===== src/rtl/switch_arb_pkg.sv =====
// Shared types and helpers for the switch input arbiter.
package switch_arb_pkg;

  typedef enum logic {
    IDLE  = 1'b0,
    BURST = 1'b1
  } state_t;

  localparam int STATS_CNT_W = 16;

  // Index width that stays at least one bit for degenerate sizes.
  function automatic int idx_w(input int n);
    return (n > 1) ? $clog2(n) : 1;
  endfunction

endpackage


===== src/rtl/switch_arbiter_rr_pick.sv =====
// Combinational round-robin picker: first asserted request after last_ptr, with wrap.
module rr_pick
  import switch_arb_pkg::*;
#(
  parameter int NUM_REQ = 4
) (
  input  logic [NUM_REQ-1:0]          req,
  input  logic [idx_w(NUM_REQ)-1:0]   last_ptr,
  output logic                        found,
  output logic [idx_w(NUM_REQ)-1:0]   idx
);

  localparam int IW = idx_w(NUM_REQ);

  always_comb begin
    int cand;
    logic [IW-1:0] c;
    found = 1'b0;
    idx   = '0;
    cand  = 0;
    c     = '0;
    for (int k = 1; k <= NUM_REQ; k++) begin
      cand = (int'(last_ptr) + k) % NUM_REQ;
      c    = IW'(cand);
      if (!found && req[c]) begin
        found = 1'b1;
        idx   = c;
      end
    end
  end

endmodule


===== src/rtl/switch_arbiter.sv =====
// Round-robin, burst-locked arbiter feeding the address-split switch input.
// Optional per-requester transfer counters when SWITCH_ARB_STATS_EN is defined.
module switch_arbiter
  import switch_arb_pkg::*;
#(
  parameter int NUM_REQ    = 4,
  parameter int ADDR_WIDTH = 8,
  parameter int DATA_WIDTH = 16,
  parameter int MAX_BURST  = 4
) (
  input  logic                           clk,
  input  logic                           rstn,
  input  logic                           en,
  input  logic [NUM_REQ-1:0]             req_vld,
  input  logic [NUM_REQ*ADDR_WIDTH-1:0]  req_addr,
  input  logic [NUM_REQ*DATA_WIDTH-1:0]  req_data,
  output logic [NUM_REQ-1:0]             req_rdy,
  output logic                           out_vld,
  output logic [ADDR_WIDTH-1:0]          out_addr,
  output logic [DATA_WIDTH-1:0]          out_data,
  output logic [idx_w(NUM_REQ)-1:0]      gnt_id,
  output logic                           busy
`ifdef SWITCH_ARB_STATS_EN
  ,
  input  logic                           stats_clr,
  output logic [NUM_REQ*STATS_CNT_W-1:0] grant_cnt
`endif
);

  localparam int IW = idx_w(NUM_REQ);
  localparam int BW = idx_w(MAX_BURST);
  localparam logic [BW-1:0] LAST_BEAT = BW'(MAX_BURST - 1);
  localparam logic [IW-1:0] LAST_REQ  = IW'(NUM_REQ - 1);

  state_t                  state, state_n;
  logic [IW-1:0]           last_ptr, last_ptr_n;
  logic [IW-1:0]           gnt_n;
  logic [BW-1:0]           beat_cnt, beat_n;
  logic                    found;
  logic [IW-1:0]           pick;
  logic                    owner_vld;
  logic [ADDR_WIDTH-1:0]   owner_addr;
  logic [DATA_WIDTH-1:0]   owner_data;
  logic                    xfer;

  logic                    vld_p1;
  logic [ADDR_WIDTH-1:0]   addr_p1;
  logic [DATA_WIDTH-1:0]   data_p1;

  rr_pick #(
    .NUM_REQ (NUM_REQ)
  ) u_pick (
    .req      (req_vld),
    .last_ptr (last_ptr),
    .found    (found),
    .idx      (pick)
  );

  always_comb begin
    owner_vld  = 1'b0;
    owner_addr = '0;
    owner_data = '0;
    for (int i = 0; i < NUM_REQ; i++) begin
      if (gnt_id == IW'(i)) begin
        owner_vld  = req_vld[i];
        owner_addr = req_addr[i*ADDR_WIDTH +: ADDR_WIDTH];
        owner_data = req_data[i*DATA_WIDTH +: DATA_WIDTH];
      end
    end
  end

  assign busy = (state == BURST);
  assign xfer = busy && en && owner_vld;

  always_comb begin
    req_rdy = '0;
    if (busy && en) req_rdy[gnt_id] = 1'b1;
  end

  // A paused burst (en low) keeps its grant and beat count even if the owner drops valid.
  always_comb begin
    state_n    = state;
    last_ptr_n = last_ptr;
    gnt_n      = gnt_id;
    beat_n     = beat_cnt;
    case (state)
      IDLE: begin
        if (en && found) begin
          state_n = BURST;
          gnt_n   = pick;
          beat_n  = '0;
        end
      end
      BURST: begin
        if (en) begin
          if (owner_vld && beat_cnt != LAST_BEAT) begin
            beat_n = beat_cnt + BW'(1);
          end else begin
            last_ptr_n = gnt_id;
            beat_n     = '0;
            state_n    = IDLE;
          end
        end
      end
      default: state_n = IDLE;
    endcase
  end

  always_ff @(posedge clk) begin
    if (!rstn) begin
      state    <= IDLE;
      last_ptr <= LAST_REQ;
      gnt_id   <= '0;
      beat_cnt <= '0;
    end else begin
      state    <= state_n;
      last_ptr <= last_ptr_n;
      gnt_id   <= gnt_n;
      beat_cnt <= beat_n;
    end
  end

  // Stage p1: registered beat presented to the switch one cycle after the handshake.
  always_ff @(posedge clk) begin
    if (!rstn) begin
      vld_p1  <= 1'b0;
      addr_p1 <= '0;
      data_p1 <= '0;
    end else begin
      vld_p1 <= xfer;
      if (xfer) begin
        addr_p1 <= owner_addr;
        data_p1 <= owner_data;
      end
    end
  end

  assign out_vld  = vld_p1;
  assign out_addr = addr_p1;
  assign out_data = data_p1;

`ifdef SWITCH_ARB_STATS_EN
  logic [STATS_CNT_W-1:0] cnt [NUM_REQ];

  // Clear takes priority over a coincident transfer; counters stick at all-ones.
  always_ff @(posedge clk) begin
    for (int i = 0; i < NUM_REQ; i++) begin
      if (!rstn || stats_clr) begin
        cnt[i] <= '0;
      end else if (xfer && gnt_id == IW'(i) && cnt[i] != '1) begin
        cnt[i] <= cnt[i] + STATS_CNT_W'(1);
      end
    end
  end

  always_comb begin
    grant_cnt = '0;
    for (int i = 0; i < NUM_REQ; i++) begin
      grant_cnt[i*STATS_CNT_W +: STATS_CNT_W] = cnt[i];
    end
  end
`endif

endmodule

===== config.mk =====
export PLATFORM = asap7
export DESIGN_NAME = switch_arbiter
export DESIGN_NICKNAME = d
export VERILOG_FILES = /design/src/rtl/switch_arb_pkg.sv /design/src/rtl/switch_arbiter_rr_pick.sv /design/src/rtl/switch_arbiter.sv
export SDC_FILE = /design/constraint.sdc
export NUM_CORES = 1
export LEC_CHECK = 0
export ABC_CLOCK_PERIOD_IN_PS = 270
export BUFFER_PORTS_ARGS = -buffer_cell BUFx2_ASAP7_75t_R
export CAP_MARGIN = 25
export CORE_MARGIN = 2
export CORE_UTILIZATION = 41
export CORNER = TC
export CTS_BUF_LIST = BUFx4_ASAP7_75t_R BUFx8_ASAP7_75t_R
export CTS_CLUSTER_SIZE = 8
export DETAILED_ROUTE_END_ITERATION = 7
export PLACE_DENSITY = 0.82
export REMOVE_ABC_BUFFERS = 1
export SETUP_SLACK_MARGIN = 50.0
export SLEW_MARGIN = 30
export SYNTH_ARGS = -nofsm -noshare
export SYNTH_HDL_FRONTEND = slang
export SYNTH_SLANG_ARGS = --single-unit

===== constraint.sdc =====
# times in ps, capacitances in fF
create_clock -name clk -period 270 [get_ports clk]
set_input_delay 27 -clock clk [delete_from_list [all_inputs] [get_ports clk]]
set_output_delay 27 -clock clk [all_outputs]
set_load 2 [all_outputs]

==> impl_metrics.py, run 1 <==
metrics = {
    "global_routing": {
        "grt_max_degree": 31,
        "grt_pass1_wl_mm": 1.64,
        "grt_pass1_vias": 3271,
        "grt_use_total_pct": 7.02,
        "grt-ovfl-total": 0,
    },
    "worst_setup_path": {
        "ff2ff_setup_slack_ps": 12,
        "regToRegEndpoint": "out_data[14]",
        "crit_path_top_delay_cell": "DFFHQNx2",
        "cp-start-kind": "flop",
        "cp.arrival_ps": 301,
        "cp_top_family": "flip-flops",
        "worst_path_largest_cell_delay_ps": 80,
        "path_max_fanout": 14,
        "crit_start": "gnt_id[1]",
        "worstPathRequired_ps": 313,
        "rr_startpoint": "gnt_id[1]",
        "worstPathCellList": "INVx4 > AOI211x1 > OR3x2 > NOR2x2 > BUFx6f > AO21x2",
        "critical_path_class": "reg -> reg",
        "cp-end-kind": "flop",
        "worstRegToRegCells": 6,
        "critPathBufInv": 2,
    },
    "layout": {
        "fillers": 495,
        "multiInputGateArea_um2": 23.2,
        "syn_to_final_growth_pct": 39.3,
        "nets": 590,
        "fin_cells": 556,
        "antenna_cells": 0,
        "seq_area_um2": 9.35,
        "drive_gt1_share_pct": 61.1,
    },
    "die": {
        "die_w_um": 13.4,
        "start_util_pct": 42.3,
        "die-height_um": 13.4,
        "design.core.area_um2": 85.8,
        "rows": 34,
        "dieArea_um2": 180,
        "pin_count": 135,
    },
    "worst_hold_path": {
        "hold_end": "beat_cnt[1]",
        "hold_class": "in -> reg",
        "min-delay-start": "rstn",
        "holdPathStages": 3,
    },
    "routing": {
        "wl_m3_um": 479,
        "drt-m2-wl_um": 371,
        "drtPass1Iterations": 3,
        "drc": 0,
        "viasPerCell": 6.29,
        "m4WireLength_um": 146,
        "wirelength_mm": 1.10,
        "drt_first_iter_violations": 97,
        "vias": 3498,
        "wl_per_cell_um": 1.98,
        "ant_nets": 0,
    },
    "yosys": {
        "avgSynthCellArea_um2": 0.106,
        "synth_compound_area_share_pct": 31.9,
        "synth_top_area_cell": "DFFHQNx1",
        "yosysMostFrequentCell": "AO21x1",
        "synthAdderAreaFrac_pct": 0,
        "synth.top_cells.by_area": "DFFHQNx1, AO21x1, AND2x2, AND3x1, OA21x2",
        "ys_ff_latch": 32,
        "synthFlopType": "DFFHQNx1",
        "yosys-top-cells-count": "AO21x1, AND2x2, INVx1",
        "synthXorXnorAreaFrac_pct": 0,
        "ys.warnings.count": 1,
        "synth-async-reset-ratio_pct": 0,
        "synth.distinct_cells": 27,
        "yosysSeqAreaShare_pct": 25.7,
        "synth_comb_area_leader": "simple AND/OR/NAND/NOR gates",
        "synth_top_area_share_pct": 25.7,
        "synth_cells": 341,
        "yosys.area_share.simple_pct": 31.9,
        "synth_area_um2": 36.2,
    },
    "power": {
        "p_sw_share_pct": 30.1,
        "p_clk_share_pct": 21.1,
        "p_int_uw": 299,
        "p_seq_share_pct": 36.1,
        "p_leak_nw": 50.9,
        "combPwrFrac_pct": 42.8,
        "peakVddDrop_mv": 2.54,
        "p_switching_uw": 129,
        "total_power_uw": 428,
        "p_per_area_nw_per_um2": 8480,
    },
    "place": {
        "hpwl_um": 839,
        "dp_cells": 529,
        "io_buffers": 134,
        "preCtsSetupSlack_ps": 14.9,
        "gp_congestion": 0.562,
    },
    "timing": {
        "holdWs_ps": 10.4,
        "min_period_ps": 258,
        "hold_viol_final": 0,
        "setup_tns_ps": 0,
        "slew_headroom_pct": 76.5,
        "tightest_slew_ps": 75.2,
        "finalSetupViolations": 0,
        "timing.fmax_mhz": 3880,
        "rsz0062_at_grt": "true",
        "fin_crit_sh_pct": 95.5,
        "maxSlewViolCount": 0,
        "finalClockSkew_ps": 3.43,
        "setup_ws_ps": 12.1,
    },
    "clocking": {
        "numCtsBuffers": 5,
        "cts-htree-levels": 2,
        "cts_tree": "done",
        "clkTransAtPathRegs_ps": 23,
        "cts_buffer_depth": 2,
        "clk_latency_ps": 55,
        "cts-hold-fix-buffers": 0,
        "clockRootBuffer": "BUFx4",
        "cts_num_sinks": 32,
    },
    "run_status": {
        "status": "finished clean",
    },
    "job": {
        "maxCapViolCount": 0,
    },
}
## metal layers
metal / share of wire, % / GRT usage, %
M6: 0 / 0
M4: 13 / 4.23
M5: 9.4 / 4.13
M7: 0 / 0
M2: 34 / 13.1
M3: 44 / 13.1
## area by class of cell
| class | instances | share of cell area, % |
|---|---|---|
| sequential | 32 | 18.5 |
| inverter | 37 | 3.35 |
| clock buffer | 5 | 1.01 |
| timing repair buffer | 164 | 26.8 |
| clock inverter | 3 | 0.433 |
| multi-input combinational | 247 | 45.9 |
| tap | 68 | 3.93 |
## flip-flops by register name, indices dropped and copies added, names as in the netlist
| signal | cells |
|---|---|
| beat_cnt | 2 |
| busy | 1 |
| gnt_id | 2 |
| last_ptr | 2 |
| out_addr | 8 |
| out_data | 16 |
| out_vld | 1 |
## worst max path at each step
stage / end / slack (ps) / depth (start not counted)
global route: out_addr[2] / 8 / 6
detailed placement: out_data[8] / 15 / 6
floorplan: out_addr[0] / -185 / 5
global placement: out_data[2] / 22 / 6
finish: out_data[14] / 12 / 6
CTS: out_data[14] / 14 / 6
## cells by family (layout without fill, tap and decap cells)
logic type             after synthesis  count (layout)
buffers and inverters               62             209
flip-flops                          32              32
AND/OR/NAND/NOR                    130             130
AO/OA/AOI/OAI                      117             117
## worst register-to-register path, stage by stage, from the launching register on
cell	delay, ps
DFFHQNx2	80
INVx4	22
AOI211x1	25
OR3x2	52
NOR2x2	18
BUFx6f	24
AO21x2	25
## stage by stage
| stage | utilization (%) | area (um2) |
|---|---|---|
| 3_3_place_gp | 54.8 | 47.0 |
| 3_5_place_dp | 54.8 | 47.0 |
| 2_1_floorplan | - | 34.1 |
| 4_1_cts | 57.7 | 49.5 |
| 5_1_grt | 58.9 | 50.5 |
| 6_report | 58.9 | 50.5 |
## layout by cell type (no fill, tap or decap), types with 8 or more instances in the layout
cell type,synthesis,layout
OA21x2,25,25
AO21x2,9,9
AND2x2,53,52
AND3x1,31,31
AO21x1,71,71
BUFx2,20,130
DFFHQNx1,32,31
BUFx3,1,20
OR2x2,27,27
BUFx4,0,8
INVx1,36,34
## power by group through the flow
| stage | clock network [mW] | registers (mW) | logic [mW] |
|---|---|---|---|
| floorplan | 0 | 0.166 | 0.108 |
| global placement | 0 | 0.160 | 0.162 |
| detailed placement | 0 | 0.160 | 0.164 |
| CTS | 0.0906 | 0.154 | 0.178 |
| global route | 0.0949 | 0.155 | 0.192 |
| finish | 0.0902 | 0.154 | 0.183 |
## repair_timing
action | CTS | global route
pin swaps | 2 | 2
setup buffers | 8 | 7
setup endpoints to repair | 35 | 36
gates resized for setup | 23 | 5
endpoints found under the hold margin | 0 | 0
gates cloned | 3 | 1
No activity file was read; power rests on OpenSTA's default activity.
==> inputs of run 2 (changes only) <==
- CORE_ASPECT_RATIO: default -> 0.9
==> impl_metrics.py, run 2 (synthesized netlist as in run 1, its figures left out) <==
metrics = {
    "layout": {
        "fillers": 499,
        "drive_gt1_share_pct": 61.2,
        "mostFrequentLayoutCells": "BUFx2, AO21x1, AND2x2, INVx1, AND3x1",
        "nets": 589,
        "syn_to_final_growth_pct": 38.7,
        "seq_area_um2": 9.36,
        "fin_cells": 551,
        "largest_register_ffs": 16,
        "antenna_cells": 0,
        "postLayoutCoreUtil_pct": 59.2,
        "layout_commonest_cell": "BUFx2",
        "multiInputGateArea_um2": 23.1,
    },
    "die": {
        "dieArea_um2": 180,
        "rows": 32,
        "die-height_um": 12.9,
        "die_w_um": 13.9,
        "pin_count": 135,
        "design.core.area_um2": 84.9,
        "start_util_pct": 42.7,
    },
    "worst_setup_path": {
        "critical_path_class": "reg -> reg",
        "cp_top_family": "flip-flops",
        "worstRegToRegCells": 6,
        "cp.arrival_ps": 300,
        "worstPathCellList": "INVx4 > AOI211x1 > OR3x2 > NOR2x2 > BUFx6f > AO21x2",
        "crit_path_top_delay_cell": "DFFHQNx2",
        "regToRegEndpoint": "out_data[14]",
        "cp-end-kind": "flop",
        "path_max_fanout": 15,
        "worst_path_largest_cell_delay_ps": 78,
        "cp-start-kind": "flop",
        "ff2ff_setup_slack_ps": 13,
        "critPathBufInv": 2,
        "rr_startpoint": "gnt_id[1]",
        "cp_num_cells": 6,
        "worstPathRequired_ps": 312,
    },
    "routing": {
        "ant_nets": 0,
        "drt-m2-wl_um": 410,
        "wl_m3_um": 481,
        "drc": 0,
        "wirelength_mm": 1.12,
        "drt_first_iter_violations": 28,
        "wl_per_cell_um": 2.03,
        "m4WireLength_um": 167,
        "vias": 3531,
        "viasPerCell": 6.41,
        "drtPass1Iterations": 3,
    },
    "global_routing": {
        "grt_use_total_pct": 6.95,
        "grt_max_degree": 37,
        "grt_pass1_vias": 3350,
        "grt-ovfl-total": 0,
        "grt_pass1_wl_mm": 1.64,
    },
    "timing": {
        "timing.fmax_mhz": 3890,
        "finalSetupViolations": 0,
        "maxSlewViolCount": 0,
        "rsz0062_at_grt": "true",
        "holdWs_ps": 21.4,
        "tightest_slew_ps": 69.2,
        "min_period_ps": 257,
        "fin_crit_sh_pct": 95.3,
        "setup_ws_ps": 12.7,
        "finalClockSkew_ps": 2.99,
        "hold_viol_final": 0,
        "slew_headroom_pct": 78.4,
    },
    "clocking": {
        "cts-htree-levels": 2,
        "cts_num_sinks": 32,
        "numCtsBuffers": 5,
        "clockRootBuffer": "BUFx4",
        "clk_latency_ps": 54,
        "cts_tree": "done",
        "clkTransAtPathRegs_ps": 20,
        "cts_buffer_depth": 2,
        "cts-hold-fix-buffers": 0,
    },
    "run_status": {
        "status": "finished clean",
    },
    "job": {
        "maxCapViolCount": 0,
    },
    "place": {
        "preCtsSetupSlack_ps": 15.1,
        "hpwl_um": 854,
        "io_buffers": 134,
        "gp_congestion": 0.570,
        "dp_cells": 528,
    },
    "worst_hold_path": {
        "holdPathStages": 3,
        "min-delay-start": "en",
        "hold_class": "in -> reg",
        "hold_end": "busy",
    },
    "power": {
        "p_leak_nw": 50.6,
        "peakVddDrop_mv": 3.38,
        "p_per_area_nw_per_um2": 8760,
    },
}
[run 2: changes by cell type in the layout (fill, tap and decap cells not counted), sizes merged]
cell	before	now
INV	40	37
BUF	169	171
[run 2: cell type report]
type	instances	area share, %
clock buffer	8	1.77
inverter	37	3.36
multi-input combinational	247	46.0
timing repair buffer	163	26.5
sequential	32	18.6
tap	64	3.71
[run 2: worst max path at each step]
stage | to | from
after global routing | out_data[14] | gnt_id[1]
after floorplan | out_addr[0] | gnt_id[1]
after CTS | out_addr[7] | gnt_id[1]
after detailed placement | out_data[7] | gnt_id[1]
final | out_data[14] | gnt_id[1]
after global placement | out_data[10] | gnt_id[1]
[run 2: through the flow]
step / power, mW / setup TNS, ps / cell area [um2]
after floorplan: 0.273 / -5249 / 34.1
after global placement: 0.324 / 0 / 47.2
after detailed placement: 0.326 / 0 / 47.2
after CTS: 0.433 / 0 / 49.2
after global routing: 0.453 / 0 / 50.3
final: 0.440 / 0 / 50.3
[run 2: worst min-delay path, cell delays in order]
cell and delay (ps):
BUFx2 22, AO21x1 24, AND3x1 16
[run 2: what timing repair did]
action | CTS | global route
pin swaps | 8 | 4
setup buffers | 5 | 5
cloned | 2 | 3
setup endpoints to repair | 36 | 37
resized for setup | 14 | 8
[run 2: report_power, final]
| group | internal [mW] | switching (mW) | leakage (nW) | total [mW] |
|---|---|---|---|---|
| sequential | 0.151 | 0.00410 | 7.16 | 0.155 |
| combinational | 0.109 | 0.0727 | 42.4 | 0.182 |
| clock | 0.0587 | 0.0448 | 1.07 | 0.103 |
[run 2: layer usage]
metal  track usage (%)  vias to the layer above  part of all wire, %
M1                   -                     1421                    -
M2                13.6                     1764                   37
M3                13.1                      283                   43
M4                5.19                       63                   15
M5                2.30                        0                  5.3
M6                   0                        0                    0
M7                   0                        -                    0
==> inputs of run 3 (changes only) <==
- SYNTH_HIERARCHICAL: default -> 1
- SYNTH_MINIMUM_KEEP_SIZE: default -> 0
==> impl_metrics.py, run 3 <==
metrics = {
    "run_status": {
        "status": "finished clean",
    },
    "worst_setup_path": {
        "cp-start-kind": "flop",
        "crit_start": "gnt_id[0]",
        "crit_end": "out_addr[6]",
        "critical_path_class": "reg -> reg",
        "path_max_fanout": 21,
        "worstRegToRegCells": 7,
        "regToRegEndpoint": "out_addr[6]",
        "rr_startpoint": "gnt_id[0]",
        "worstPathRequired_ps": 319,
        "cp.arrival_ps": 310,
        "ff2ff_setup_slack_ps": 9,
        "cp-end-kind": "flop",
    },
    "layout": {
        "largest_register_ffs": 16,
        "syn_to_final_growth_pct": 39.4,
        "fillers": 480,
        "fin_area_um2": 50.3,
        "drive_gt1_share_pct": 58.1,
        "fin_cells": 563,
        "antenna_cells": 0,
        "layout_commonest_cell": "BUFx2",
        "nets": 601,
        "mostFrequentLayoutCells": "BUFx2, INVx1, AO21x1, OA211x2, AND2x2",
    },
    "yosys": {
        "yosysSeqAreaShare_pct": 25.9,
        "ys_ff_latch": 32,
        "synth_top_area_share_pct": 25.9,
        "synth_top_area_cell": "DFFHQNx1",
        "synth.top_cells.by_area": "DFFHQNx1, OA211x2, AO21x1, INVx1, AND2x2",
        "synthFlopType": "DFFHQNx1",
        "yosysMostFrequentCell": "INVx1",
        "synth.distinct_cells": 26,
        "synth_cells": 356,
        "synth-async-reset-ratio_pct": 0,
        "avgSynthCellArea_um2": 0.101,
        "yosys-top-cells-count": "INVx1, AO21x1, OA211x2",
        "synth_area_um2": 36.1,
        "ys.warnings.count": 33,
    },
    "power": {
        "p_per_area_nw_per_um2": 8540,
        "peakVddDrop_mv": 2.68,
        "p_leak_nw": 50.1,
        "total_power_uw": 430,
    },
    "timing": {
        "timing.fmax_mhz": 3840,
        "finalSetupViolations": 0,
        "maxSlewViolCount": 0,
        "holdWs_ps": 23.7,
        "min_period_ps": 261,
        "tightest_slew_ps": 104,
        "slew_headroom_pct": 67.4,
        "fin_crit_sh_pct": 96.5,
        "setup_tns_ps": 0,
        "rsz0062_at_grt": "true",
        "hold_viol_final": 0,
        "finalClockSkew_ps": 2.37,
    },
    "clocking": {
        "cts-htree-levels": 2,
        "clk_latency_ps": 53,
        "clockRootBuffer": "BUFx4",
        "cts_num_sinks": 32,
        "cts-hold-fix-buffers": 0,
        "clkTransAtPathRegs_ps": 20,
        "cts_tree": "done",
        "numCtsBuffers": 5,
        "cts_buffer_depth": 2,
    },
    "die": {
        "design.core.area_um2": 84.9,
        "rows": 32,
        "pin_count": 135,
        "dieArea_um2": 179,
        "start_util_pct": 42.5,
        "die-height_um": 12.9,
        "die_w_um": 13.9,
    },
    "routing": {
        "vias": 3448,
        "drc": 0,
        "drtPass1Iterations": 3,
        "wirelength_mm": 1.06,
        "ant_nets": 0,
        "wl_per_cell_um": 1.88,
        "drt_first_iter_violations": 56,
        "viasPerCell": 6.12,
    },
    "global_routing": {
        "grt_pass1_wl_mm": 1.58,
        "grt_use_total_pct": 6.70,
        "grt-ovfl-total": 0,
        "grt_pass1_vias": 3217,
        "grt_max_degree": 33,
    },
    "place": {
        "placedInstanceArea_um2": 46.5,
        "gp_congestion": 0.549,
        "io_buffers": 134,
        "hpwl_um": 811,
        "dp_cells": 539,
    },
    "job": {
        "maxCapViolCount": 0,
    },
    "worst_hold_path": {
        "hold_class": "in -> reg",
    },
}
==> run 3: cells by family after synthesis <==
group,after synthesis,share of synthesized area (%)
AOI/OAI and AO/OA,119,34.1
buffers and inverters,110,16.6
DFF,32,25.9
and+or+nand+nor,95,23.4
==> run 3: routing by layer <==
metal / track usage, % / vias up / wire length [um]
M4: 4.47 / 65 / 156
M3: 12.2 / 256 / 438
M1: - / 1426 / -
M7: 0 / - / 0
M6: 0 / 0 / 0
M2: 13.8 / 1701 / 393
M5: 2.55 / 0 / 73
==> run 3: how the worst min path moves through the flow <==
| stage | from | to | depth (start not counted) |
|---|---|---|---|
| after global placement | last_ptr[1] | last_ptr[1] | 2 |
| after global routing | rstn | last_ptr[1] | 2 |
| after floorplan | rstn | last_ptr[0] | 1 |
| after CTS | rstn | last_ptr[1] | 2 |
| final | rstn | last_ptr[0] | 2 |
| after detailed placement | last_ptr[1] | last_ptr[1] | 2 |
==> run 3: final cells by class <==
class	instances	area, um2	share of cell area (%)
multi-input combinational	214	21.0	41.8
sequential	32	9.36	18.6
timing repair buffer	155	13.0	25.8
inverter	87	4.02	8.00
clock inverter	1	0.0583	0.116
tap	64	1.87	3.71
clock buffer	7	0.714	1.42
timing repair inverter	3	0.306	0.609
==> run 3: power by group <==
part           total, mW  switching, mW  leakage (nW)  internal [mW]
Combinational      0.178         0.0759          42.1          0.102
Sequential         0.158        0.00431          7.19          0.153
Clock             0.0940         0.0466         0.887         0.0473
Total              0.430          0.127          50.1          0.303
==> run 3: critical path: stages, from the launching register on <==
cell,delay (ps)
DFFHQNx2,75
BUFx6f,29
BUFx12f,20
AND2x2,27
AO21x1,21
OR2x2,22
AO21x1,20
OA211x2,34
==> run 3: timing repair <==
item	4_1_cts	5_1_grt
resized for setup	26	18
setup buffers	7	3
endpoints found under the setup margin	35	36
cloned	4	2
pin swaps	5	5
==> run 3: through the flow <==
| step | setup WS [ps] | utilization (%) |
|---|---|---|
| 4_1_cts | 15.2 | 57.7 |
| 3_3_place_gp | 11.6 | 54.8 |
| 2_1_floorplan | -343 | - |
| 6_report | 9.32 | 59.3 |
| 5_1_grt | 3.84 | 59.3 |
| 3_5_place_dp | 6.56 | 54.8 |
